==> config.mk <==
export PLATFORM = ihp-sg13g2
export DESIGN_NAME = rr_stream_arbiter
export DESIGN_NICKNAME = d
export VERILOG_FILES = /design/src/rtl/rr_stream_arbiter.sv
export SDC_FILE = /design/constraint.sdc
export NUM_CORES = 1
export LEC_CHECK = 0
export BUFFER_PORTS_ARGS = -buffer_cell sg13g2_buf_4
export CAP_MARGIN = 20
export CORE_MARGIN = 24
export CORE_UTILIZATION = 47
export DETAILED_ROUTE_END_ITERATION = 6
export PLACE_DENSITY = 0.82
export SLEW_MARGIN = 20
export SYNTH_ARGS = -nofsm -noshare
export SYNTH_HDL_FRONTEND = slang
export SYNTH_SLANG_ARGS = --single-unit
==> constraint.sdc <==
create_clock -name clk -period 1.6 [get_ports clk]
set_clock_uncertainty 0.15 [all_clocks]
set_input_delay 0.24 -clock clk [delete_from_list [all_inputs] [get_ports clk]]
set_output_delay 0.24 -clock clk [all_outputs]
set_load 0.01 [all_outputs]
==> src/rtl/rr_stream_arbiter.sv <==
// Round-robin arbiter sharing one registered valid/ready output stream among REQ requesters.
// Locked multi-beat bursts; define ARB_BURST_LIMIT_EN to cap bursts at MAX_BURST beats.
module rr_stream_arbiter #(
  parameter int REQ       = 4,
  parameter int DATA      = 32,
  parameter int MAX_BURST = 4,
  parameter int ID_W      = (REQ > 1) ? $clog2(REQ) : 1
) (
  input  logic                     clk,
  input  logic                     reset,
  input  logic [REQ-1:0]           req_valid,
  input  logic [REQ-1:0][DATA-1:0] req_data,
  input  logic [REQ-1:0]           req_last,
  output logic [REQ-1:0]           req_ready,
  output logic                     out_valid,
  output logic [DATA-1:0]          out_data,
  output logic [ID_W-1:0]          out_id,
  output logic                     out_last,
  input  logic                     out_ready,
  output logic                     busy
);

  localparam int unsigned REQ_U = REQ;

  if (REQ < 1 || MAX_BURST < 1) begin : g_bad_params
    $error("rr_stream_arbiter: REQ and MAX_BURST must be >= 1");
  end

  typedef enum logic {IDLE, LOCK} state_t;

  state_t          state, state_n;
  logic [ID_W-1:0] ptr, ptr_n;
  logic [ID_W-1:0] lock_id, lock_n;
  logic [ID_W-1:0] grant_id, ptr_adv, cand;
  logic            grant_valid;
  logic            load, accept;
  int unsigned     idx;

`ifdef ARB_BURST_LIMIT_EN
  localparam int CNT_W = (MAX_BURST > 1) ? $clog2(MAX_BURST + 1) : 1;
  logic [CNT_W-1:0] cnt, cnt_n, beat_num;
`endif

  assign load    = !out_valid || out_ready;
  assign accept  = load && grant_valid;
  assign ptr_adv = (grant_id == ID_W'(REQ - 1)) ? '0 : grant_id + ID_W'(1);

  // Upward search from ptr with wrap; in LOCK only the locked requester may win.
  always_comb begin
    grant_valid = 1'b0;
    grant_id    = '0;
    idx         = 0;
    cand        = '0;
    if (state == LOCK) begin
      if (req_valid[lock_id]) begin
        grant_valid = 1'b1;
        grant_id    = lock_id;
      end
    end else begin
      for (int unsigned k = 0; k < REQ_U; k++) begin
        idx  = (32'(ptr) + k) % REQ_U;
        cand = ID_W'(idx);
        if (!grant_valid && req_valid[cand]) begin
          grant_valid = 1'b1;
          grant_id    = cand;
        end
      end
    end
  end

  // Next-state logic
  always_comb begin
    state_n = state;
    ptr_n   = ptr;
    lock_n  = lock_id;
`ifdef ARB_BURST_LIMIT_EN
    beat_num = (state == IDLE) ? CNT_W'(1) : cnt + CNT_W'(1);
    cnt_n    = cnt;
`endif
    if (accept) begin
      if (req_last[grant_id]) begin
        state_n = IDLE;
        ptr_n   = ptr_adv;
      end else begin
        state_n = LOCK;
        lock_n  = grant_id;
`ifdef ARB_BURST_LIMIT_EN
        if (beat_num == CNT_W'(MAX_BURST)) begin
          state_n = IDLE;
          ptr_n   = ptr_adv;
        end
`endif
      end
`ifdef ARB_BURST_LIMIT_EN
      cnt_n = (state_n == LOCK) ? beat_num : '0;
`endif
    end
  end

  always_ff @(posedge clk or posedge reset) begin
    if (reset) begin
      state   <= IDLE;
      ptr     <= '0;
      lock_id <= '0;
`ifdef ARB_BURST_LIMIT_EN
      cnt     <= '0;
`endif
    end else begin
      state   <= state_n;
      ptr     <= ptr_n;
      lock_id <= lock_n;
`ifdef ARB_BURST_LIMIT_EN
      cnt     <= cnt_n;
`endif
    end
  end

  always_ff @(posedge clk or posedge reset) begin
    if (reset) begin
      out_valid <= 1'b0;
      out_data  <= '0;
      out_id    <= '0;
      out_last  <= 1'b0;
    end else if (load) begin
      if (grant_valid) begin
        out_valid <= 1'b1;
        out_data  <= req_data[grant_id];
        out_id    <= grant_id;
        out_last  <= req_last[grant_id];
      end else begin
        out_valid <= 1'b0;
      end
    end
  end

  // Output logic
  always_comb begin
    req_ready = '0;
    if (accept) req_ready[grant_id] = 1'b1;
    busy = (state == LOCK);
  end

endmodule
; ---- Yosys cells after proc, flatten, opt, wreduce, memory -nomap -nowiden
; Cells that the tools add are included.
[word_totals]
reg_bits = 41
in_bits = 139
out_inout_bits = 41
wordCells = 68
[classes]
add_sub_neg = 4
magnitude_cmp = 7
eq_ne = 1
mux = 35
bitwise = 1
n_reduce_logical = 13
[op_table]
columns = operator, n
row1 = $bmux W32 S2, 1
row2 = $mux W32, 1
row3 = $lt A2 B3 Y1 const B, 6
row4 = $mux W1, 18
row5 = $mux W2, 7
row6 = $bmux W1 S2, 6
row7 = $reduce_and A2 Y1, 3
row8 = $logic_and A1 B1 Y1, 5
row9 = $add A2 B1 Y2 const B, 2
row10 = $add A2 B2 Y2 const B, 2
row11 = $logic_not A1 Y1, 4
row12 = $mux W4, 1
row13 = $demux W1 S2, 1
row14 = $eq A2 B2 Y1 const B, 1
row15 = $ge A2 B1 Y1 const B, 1
row16 = $logic_or A1 B1 Y1, 1
row17 = $not A1 Y1, 1

; ---- Longest topological paths before layout
; Gate-level depths: netlist (run 1).
[logic_depth]
depth_word = 21
mapped_depth = 9
ltp_nobuf = 6

; ---- Worst setup path before layout (run 1)
; No wires, ideal clock.
[synth_path]
path_kind = register to register
from = register lock_id[1]
to = register out_data[3]
setup_time_ns = 0.124
arrival_time_ns = 1.065
required_time_ns = 1.326
setup_slack_ns = 0.261
stages_incl_launch_ff = 9
path_buffers = 2
synth_period_minus_slack_ns = 1.339
cell_sequence = dfrbpq_1 mux4_1 nand2b_2 and3_2 and2_1 buf_16 buf_8 a22oi_1 o21ai_1
[synth_between]
elab_chain_cells = 6
word_cells_on_any_way = 9
cone_classes = mux: 8 / reduce/logical: 1
[synth_lines]
columns = element, line_no
row1 = "start, declared", 33  ; logic [ID_W-1:0] lock_id, lock_n;
row2 = "start signal, assigned", 111  ; lock_id <= lock_n;
row3 = $bmux W1 S2, 55  ; if (req_valid[lock_id]) begin
row4 = $mux W1 (implied by the code), 55
row5 = $mux W2, 55
row6 = $mux W2, 54  ; if (state == LOCK) begin
row7 = $bmux W32 S2, 127  ; out_data <= req_data[grant_id];
row8 = $mux W32 (implied by the code), 127
row9 = "end signal, assigned", 127
row10 = "end, declared", 16  ; output logic [DATA-1:0] out_data,
; Parallel ways exist; a longest one is shown, timed or not. The select of a mux whose other input is x is not followed.
; A chain may end at the register's enable or synchronous reset.

; ---- Final worst setup path (run 1)
[layout_path]
from = register lock_id[1]
to = output req_ready[0]
[layout_between]
elab_chain_cells = 9
word_cells_on_any_way = 13
cone_classes = order compare: 2 / mux: 9 / reduce/logical: 2
[layout_lines]
columns = element, line_no
row1 = $bmux W1 S2, 55
row2 = $mux W1 (implied by the code), 55
row3 = $mux W2, 55
row4 = $mux W2, 54
row5 = $lt A2 B3 Y1 (implied by the code) or $ge A2 B1 Y1 (tied branches), 139  ; if (accept) req_ready[grant_id] = 1'b1;
row6 = $logic_and A1 B1 Y1 (implied by the code), 139
row7 = $mux W1 (implied by the code), 139
row8 = $demux W1 S2, 139
row9 = $mux W4 (*), 139
row10 = "end, declared", 14  ; output logic [REQ-1:0] req_ready,
; Every way passes the cells marked *; elsewhere a longest branch is shown, timed or not. The select of a mux whose other input is x is not followed.

==> flow_summary.yaml, run 1 <==
run_status:
  run_status: "finished, violations left"
  violations: "setup timing"
clock_network:
  clk_pin_slew_ps: 40
  h-tree-depth: 3
  cts_sinks: 41
  cts_buffers: 9
  postCtsHoldBufs: 0
  clk_latency_ps: 220
  clockBufferDepth: 2
  cts_tree: "done"
  cts_root_buf: "buf_4"
hold_path:
  worst_hold_path.num_cells: 3
  hold_end: "ptr[1]$_DFFE_PP0P_"
  holdCritStartpoint: "req_last[3]"
  hp-class: "in -> reg"
logic_synthesis:
  synth_ff_type: "dfrbpq_1"
  postSynthAreaPerCell_um2: 17.9
  postSynthCellCount: 293
  synth-simple-area-share: 0.0647
  synth-compound-area-share: 0.157
  ys_warn_count: 1
  seq_area_frac_synth: 0.383
  syn_area_mm2: 0.00525
  syn-num-nets: 432
  synth_cell_types: 30
  synth_comb_area_leader: "multiplexers"
  ys_seq_elements: 41
  yosys.area_share.xor_xnor: 0
  synth.area.mux_share: 0.249
floorplanning:
  start_util: 0.487
  die_x_um: 154
  io-pin-count: 180
  core-area_mm2: 0.0108
  n_tap_cell: 0
  die_area_mm2: 0.0236
  num_rows: 27
  die_h_um: 154
sta:
  worst_pin_slew_ps: 221
  fanout_violations: 0
  hold_viol: 0
  setup_viol: 2
  layout_setup_ws_ps: -22.7
  min_period_ps: 1620
  rsz0062_at_grt: "yes"
  relSlewSlack: 0.912
  period_share: 1.01
  drv_slew: 0
  timing.fmax_mhz: 616
global_route:
  grt_pass1_wl_um: 23200
  gr-total-overflow: 0
  grt_max_degree: 9
  grt_pass1_vias: 3234
  antenna_found_initial: 0
  grt_use_total: 0.0901
placement:
  placed_cell_area_mm2: 0.00783
  io_buffers: 179
  routabilityCongestion: 0.608
  dp_hpwl_um: 13800
route:
  route.metal3.wl_um: 7550
  wl_metal4_um: 152
  routed_wl_um: 16000
  via_count: 2895
  dr.pass1.iters: 4
  drc: 0
  wl_metal2_um: 8310
  wl_per_cell_um: 30.3
  ant_nets: 0
  initialDrtViolationCount: 204
  avgViaCountPerCell: 5.47
pwr:
  p_leak_nw: 243
  total_power_mw: 6.24
  irDropWorstVdd_mv: 9.47
  p_per_area_mw_per_mm2: 759
setup_path:
  crit_required_ps: 1210
  worst-setup-path-type: "reg -> out"
  rr_worst_depth: 11
  critPathSlowestCell: "dfrbpq_2"
  arrival_ps: 1230
  start_kind: "register"
  r2r_slack_ps: 20
  slowest_delay_ps: 220
  rr_endpoint: "out_id[1]$_DFFE_PP0P_"
  worstPathCellList: "mux4_1, nand2b_2, nand3_1, buf_1, nor3_2, buf_4"
  end_kind: "primary output"
  worstPathMaxFanout: 5
  r2r-start: "lock_id[1]$_DFFE_PP0P_"
cells_and_area:
  drive_above_1_share: 0.435
  fin_area_mm2: 0.00822
  n_antenna_cell: 0
  final_nets: 663
  syn_to_final_growth_pct: 56.7
job:
  maxCapViolations: 0
[what timing repair did]
action,in CTS,in global routing
gates cloned,0,0
gates resized for setup,9,11
setup endpoints to repair,4,33
pin swaps,4,8
setup buffers,13,9
endpoints found under the hold margin,0,0
[cells by family after synthesis]
group	after synthesis
buf+inv	64
simple gates	35
compound gates	82
mux	71
flops	41
[worst max path at each step]
stage	startpoint	to	slack, ps	cells after the start
2_1_floorplan	lock_id[1]$_DFFE_PP0P_	out_data[3]$_DFFE_PP0P_	260	8
3_3_place_gp	req_valid[1]	out_data[1]$_DFFE_PP0P_	90	9
3_5_place_dp	req_valid[1]	out_data[11]$_DFFE_PP0P_	30	9
4_1_cts	lock_id[1]$_DFFE_PP0P_	req_ready[0]	-4	5
5_1_grt	lock_id[1]$_DFFE_PP0P_	req_ready[0]	-120	6
6_report	lock_id[1]$_DFFE_PP0P_	req_ready[0]	-20	6
[Yosys cell counts, types with 3 or more instances]
master,n,area [um2]
mux2_1,70,1270
inv_1,42,229
dfrbpq_1,41,2010
o21ai_1,41,372
a22oi_1,34,369
buf_8,7,165
buf_16,6,272
nand2b_1,6,54.4
buf_4,4,58.1
nand3_1,4,36.3
nor2_1,4,29.0
a21o_1,3,38.1
buf_2,3,27.2
nand2_1,3,21.8
[stage by stage]
step           TNS [ps]  setup WS, ps  cells  utilization  hold WS (ps)
3_5_place_dp          0          34.4    493        0.726           145
4_1_cts           -4.24         -4.24    522        0.754          98.0
5_1_grt            -841          -123    529        0.763           104
6_report          -29.9         -22.7    529        0.763           107
3_3_place_gp          0          86.5    493        0.726           141
2_1_floorplan         0           261    293            -           145
[final cells by class]
| cell class | count | area (um2) |
|---|---|---|
| fill | 471 | 2550 |
| multi-input combinational | 188 | 2490 |
| sequential | 41 | 2020 |
| clock inverter | 7 | 38.1 |
| timing repair buffer | 242 | 3310 |
| inverter | 42 | 229 |
| clock buffer | 9 | 131 |
[layer usage]
metal   share of wire  vias up  track usage
Metal5              0        -            0
Metal1              -     1537            -
Metal3           0.47       43        0.152
Metal4         0.0095        0            0
Metal2           0.52     1315        0.216
[registers in the layout (all words and copies together) (netlist names)]
signal and count:
out_data 32, lock_id 2, out_id 2, ptr 2, busy 1, out_last 1
out_valid 1
[worst max-delay path, delay by kind of cell, from the launching register on]
| kind | cells | cell delay [ps] |
|---|---|---|
| buffers and inverters | 2 | 240 |
| AND/OR/NAND/NOR | 3 | 340 |
| multiplexers | 1 | 220 |
| flip-flops | 1 | 220 |
[report_power, final]
part	internal, mW	switching (mW)
registers	2.09	0.204
logic	2.04	1.44
clock network	0.220	0.237
total	4.35	1.89
[cell usage in the layout (no fill, tap or decap), types with 6 or more instances in the layout]
cell and count:
a22oi_1 34, nand2b_1 6, inv_1 49, mux2_1 70, buf_8 12, buf_2 10, buf_1 35, buf_4 194
o21ai_1 41, dfrbpq_1 36
(Power assumes the default switching activity.)
==> run 2: changes to the inputs <==
--- a/config.mk
+++ b/config.mk
@@ -11,6 +11,7 @@
 export CORE_UTILIZATION = 47
 export DETAILED_ROUTE_END_ITERATION = 6
 export PLACE_DENSITY = 0.82
+export SKIP_LAST_GASP = 1
 export SLEW_MARGIN = 20
 export SYNTH_ARGS = -nofsm -noshare
 export SYNTH_HDL_FRONTEND = slang
==> flow_summary.yaml, run 2 (synthesis results as in run 1) <==
setup_path:
  critPathSlowestCell: "dfrbpq_2"
  slowest_delay_ps: 220
  rr_worst_depth: 9
  arrival_ps: 1230
  worstPathCellList: "mux4_1, nand2b_2, nand3_1, buf_1, nor3_2, buf_4"
  end_kind: "primary output"
  crit_required_ps: 1210
  worstPathMaxFanout: 5
  start_kind: "register"
  worst-setup-path-type: "reg -> out"
clock_network:
  cts_buffers: 9
  clk_latency_ps: 220
  h-tree-depth: 3
  clockBufferDepth: 2
  clk_pin_slew_ps: 40
  cts_sinks: 41
  cts_root_buf: "buf_4"
  cts_tree: "done"
  postCtsHoldBufs: 0
pwr:
  p_per_area_mw_per_mm2: 757
  irDropWorstVdd_mv: 9.47
  p_leak_nw: 243
  total_power_mw: 6.21
global_route:
  grt_use_total: 0.0901
  grt_pass1_wl_um: 23200
  grt_max_degree: 9
  grt_pass1_vias: 3234
  gr-total-overflow: 0
  antenna_found_initial: 0
floorplanning:
  core-area_mm2: 0.0108
  die_h_um: 154
  num_rows: 27
  start_util: 0.487
  die_x_um: 154
  n_tap_cell: 0
  die_area_mm2: 0.0236
  io-pin-count: 180
sta:
  rsz0062_at_grt: "yes"
  drv_slew: 0
  layout_setup_ws_ps: -23.1
  setup_viol: 2
  period_share: 1.01
  relSlewSlack: 0.912
  timing.fmax_mhz: 616
  worst_pin_slew_ps: 221
  hold_viol: 0
  fanout_violations: 0
  min_period_ps: 1620
job:
  maxCapViolations: 0
cells_and_area:
  final_nets: 663
  fin_area_mm2: 0.00821
  utilization: 0.762
  drive_above_1_share: 0.431
  top_register: "out_data"
  n_antenna_cell: 0
  mostFrequentLayoutCells: "195 x buf_4, 70 x mux2_1, 49 x inv_1"
  syn_to_final_growth_pct: 56.4
  nFillCells: 475
  final_common_cell: "buf_4"
  largest_reg_flops: 32
route:
  route.metal3.wl_um: 7510
  ant_nets: 0
  wl_per_cell_um: 30.2
  dr.pass1.iters: 4
  initialDrtViolationCount: 190
  via_count: 2873
  wl_metal4_um: 150
  wl_metal2_um: 8320
  routed_wl_um: 16000
  avgViaCountPerCell: 5.43
  drc: 0
placement:
  routabilityCongestion: 0.608
  io_buffers: 179
  dp_hpwl_um: 13800
  placed_cell_area_mm2: 0.00783
run_status:
  violations: "setup timing"
  run_status: "finished, violations left"
hold_path:
  worst_hold_path.num_cells: 3
  hp-class: "in -> reg"
## run 2: changes by cell type in the layout (fill, tap and decap cells not counted)
cell   delta
buf_8     -1
buf_4     +1
buf_2     -2
buf_1     +2
## run 2: critical path, delay by kind of cell, from the launching register on
kind	cells	cell delay, ps
flops	1	220
buf+inv	2	240
simple gates	3	330
mux	1	220
## run 2: where the power goes
part           total (mW)  internal [mW]  switching [mW]
combinational        3.46           2.02            1.44
clock               0.458          0.220           0.238
sequential           2.30           2.09           0.204
## run 2: final cells by class
class / instances / area, um2 / area share
inverter: 42 / 229 / 0.0278
multi-input combinational: 188 / 2490 / 0.304
sequential: 41 / 2020 / 0.246
clock buffer: 9 / 131 / 0.0159
clock inverter: 7 / 38.1 / 0.00464
timing repair buffer: 242 / 3300 / 0.402
## run 2: final timing paths
path / from / endpoint / slack (ps)
worst max register to register: ptr[1]$_DFFE_PP0P_ / out_data[11]$_DFFE_PP0P_ / 20
worst min register to register: out_data[7]$_DFFE_PP0P_ / out_data[7]$_DFFE_PP0P_ / 150
max in group asynchronous: reset / out_valid$_DFFE_PP0P_ / 770
worst min-delay path: req_last[3] / ptr[1]$_DFFE_PP0P_ / 110
min in group asynchronous: reset / out_data[1]$_DFFE_PP0P_ / 240
worst max-delay path: lock_id[1]$_DFFE_PP0P_ / req_ready[0] / -20
## run 2: timing repair
item                                    4_1_cts  5_1_grt
setup buffers                                13        9
gates resized for setup                       9        8
endpoints found under the setup margin        4       33
pin swaps                                     4        8
## run 2: per-layer routing
| layer | vias to the layer above | track usage | part of all wire |
|---|---|---|---|
| Metal2 | 1292 | 0.216 | 0.52 |
| Metal3 | 42 | 0.152 | 0.47 |
| Metal4 | 0 | 0 | 0.0094 |
| Metal5 | - | 0 | 0 |
| Metal1 | 1539 | - | - |
## run 2: per-stage QoR
step	instances	hold slack, ps	worst slack (ps)	setup TNS, ps
after floorplan	293	145	261	0
after global placement	493	141	86.5	0
after detailed placement	493	145	34.4	0
after CTS	522	98.0	-4.24	-4.24
after global routing	529	100	-127	-1020
final	529	108	-23.1	-35.9
==> run 3: changes to the inputs <==
--- a/config.mk
+++ b/config.mk
@@ -5,8 +5,10 @@
 export SDC_FILE = /design/constraint.sdc
 export NUM_CORES = 1
 export LEC_CHECK = 0
+export ABC_CLOCK_PERIOD_IN_PS = 1600
 export BUFFER_PORTS_ARGS = -buffer_cell sg13g2_buf_4
 export CAP_MARGIN = 20
+export CORE_ASPECT_RATIO = 1.1
 export CORE_MARGIN = 24
 export CORE_UTILIZATION = 47
 export DETAILED_ROUTE_END_ITERATION = 6
==> flow_summary.yaml, run 3 (synthesis results as in run 1) <==
placement:
  io_buffers: 179
  dp_hpwl_um: 13900
  place_inst: 495
  routabilityCongestion: 0.606
cells_and_area:
  largest_reg_flops: 32
  final_cells: 521
  syn_to_final_growth_pct: 54.9
  final_nets: 655
  mostFrequentLayoutCells: "193 x buf_4, 70 x mux2_1, 48 x inv_1"
  drive_above_1_share: 0.438
  multi_input_area_mm2: 0.00250
  n_antenna_cell: 0
  top_register: "out_data"
  register_area_mm2: 0.00202
  final_common_cell: "buf_4"
  nFillCells: 457
route:
  routed_wl_um: 16100
  dr.pass1.iters: 4
  avgViaCountPerCell: 5.57
  ant_nets: 0
  wl_per_cell_um: 30.9
  initialDrtViolationCount: 176
  drc: 0
  via_count: 2900
setup_path:
  arrival_ps: 1190
  slowest_delay_ps: 230
  start_kind: "register"
  crit_required_ps: 1210
  worstPathMaxFanout: 6
  worstPathCellList: "nor2b_1, nand4_1, nand3_1, buf_8, nand2_2, nor2_2, buf_4"
  cp_top_family: "simple AND/OR/NAND/NOR gates"
  r2r-start: "ptr[0]$_DFFE_PP0P_"
  end_kind: "primary output"
  r2r_slack_ps: 70
  rr_worst_depth: 8
  critPathBufInv: 2
  rr_endpoint: "ptr[1]$_DFFE_PP0P_"
  worst-setup-path-type: "reg -> out"
  critPathSlowestCell: "dfrbpq_2"
clock_network:
  cts_sinks: 41
  clk_latency_ps: 230
  cts_root_buf: "buf_4"
  cts_buffers: 9
  cts_tree: "done"
  clockBufferDepth: 2
  h-tree-depth: 3
  clk_pin_slew_ps: 50
floorplanning:
  n_tap_cell: 0
  io-pin-count: 180
  start_util: 0.494
  core-area_mm2: 0.0106
  die_area_mm2: 0.0236
  die_h_um: 159
  die_x_um: 149
  num_rows: 28
sta:
  hold_viol: 0
  min_period_ps: 1580
  setup_tns_ps: 0
  drv_slew: 0
  period_share: 0.988
  rsz0062_at_grt: "yes"
  worst_pin_slew_ps: 232
  setup_viol: 0
  fanout_violations: 0
  relSlewSlack: 0.908
  timing.fmax_mhz: 632
global_route:
  grt_max_degree: 9
  grt_pass1_vias: 3096
  antenna_found_initial: 0
  gr-total-overflow: 0
  grt_use_total: 0.0913
  grt_pass1_wl_um: 23100
job:
  maxCapViolations: 0
pwr:
  p_leak_nw: 239
  irDropWorstVdd_mv: 7.10
  p_per_area_mw_per_mm2: 754
run_status:
  run_status: "finished, final reports clean"
hold_path:
  worst_hold_path.num_cells: 3
  hp-class: "in -> reg"
  holdCritStartpoint: "req_last[3]"
  hold_end: "ptr[1]$_DFFE_PP0P_"
==> run 3: cell types whose count changed in the layout (fill, tap and decap cells not counted), sizes merged <==
| cell | previous run | this run |
|---|---|---|
| buf | 251 | 243 |
==> run 3: worst register-to-register path, stage by stage, from the launching register on <==
cell and delay [ps]:
dfrbpq_2 220, nor2b_2 110, a221oi_1 80, o21ai_1 180
buf_2 160, buf_2 100, mux2_1 190, o21ai_1 110
a221oi_1 90
==> run 3: where the power goes <==
group | total, mW | internal, mW | switching [mW]
Sequential | 2.30 | 2.09 | 0.209
Clock | 0.464 | 0.220 | 0.244
Combinational | 3.36 | 1.96 | 1.41
==> run 3: how the worst max path moves through the flow <==
stage	start	to	slack (ps)	cells past startpoint
CTS	lock_id[1]$_DFFE_PP0P_	req_ready[3]	10	7
global placement	req_valid[1]	out_data[25]$_DFFE_PP0P_	30	9
floorplan	lock_id[1]$_DFFE_PP0P_	out_data[3]$_DFFE_PP0P_	260	8
global route	ptr[0]$_DFFE_PP0P_	req_ready[2]	-90	7
finish	ptr[1]$_DFFE_PP0P_	req_ready[1]	20	7
detailed placement	req_valid[3]	out_data[14]$_DFFE_PP0P_	-40	9
==> run 3: routing by layer <==
metal	GRT usage	vias up	routed length [um]	share of wire
Metal5	0	-	4	0.00025
Metal4	0	2	257	0.016
Metal3	0.154	58	7620	0.47
Metal2	0.217	1316	8200	0.51
Metal1	-	1524	-	-
==> run 3: cell type report <==
| cell class | count | share of cell area |
|---|---|---|
| Timing Repair Buffer | 234 | 0.395 |
| Inverter | 42 | 0.0283 |
| Sequential cell | 41 | 0.248 |
| Clock buffer | 9 | 0.0161 |
| Clock inverter | 7 | 0.00469 |
| Multi-Input combinational cell | 188 | 0.308 |
==> run 3: stage by stage <==
step	worst slack [ps]	instance area [um2]	power [mW]	util	hold WS, ps
global placement	25.4	7800	5.48	0.735	141
floorplan	261	5250	4.51	-	145
detailed placement	-38.6	7800	5.57	0.735	143
finish	18.9	8130	6.13	0.766	97.3
CTS	10.9	8040	6.09	0.758	86.9
global route	-92.8	8130	6.50	0.766	69.8
==> run 3: repair_timing <==
item | CTS | global route
setup buffers | 5 | 5
endpoints found under the hold margin | 0 | 0
pin swaps | 2 | 6
setup endpoints to repair | 5 | 37
hold buffers | 0 | 0
resized for setup | 10 | 14
gates cloned | 0 | 0
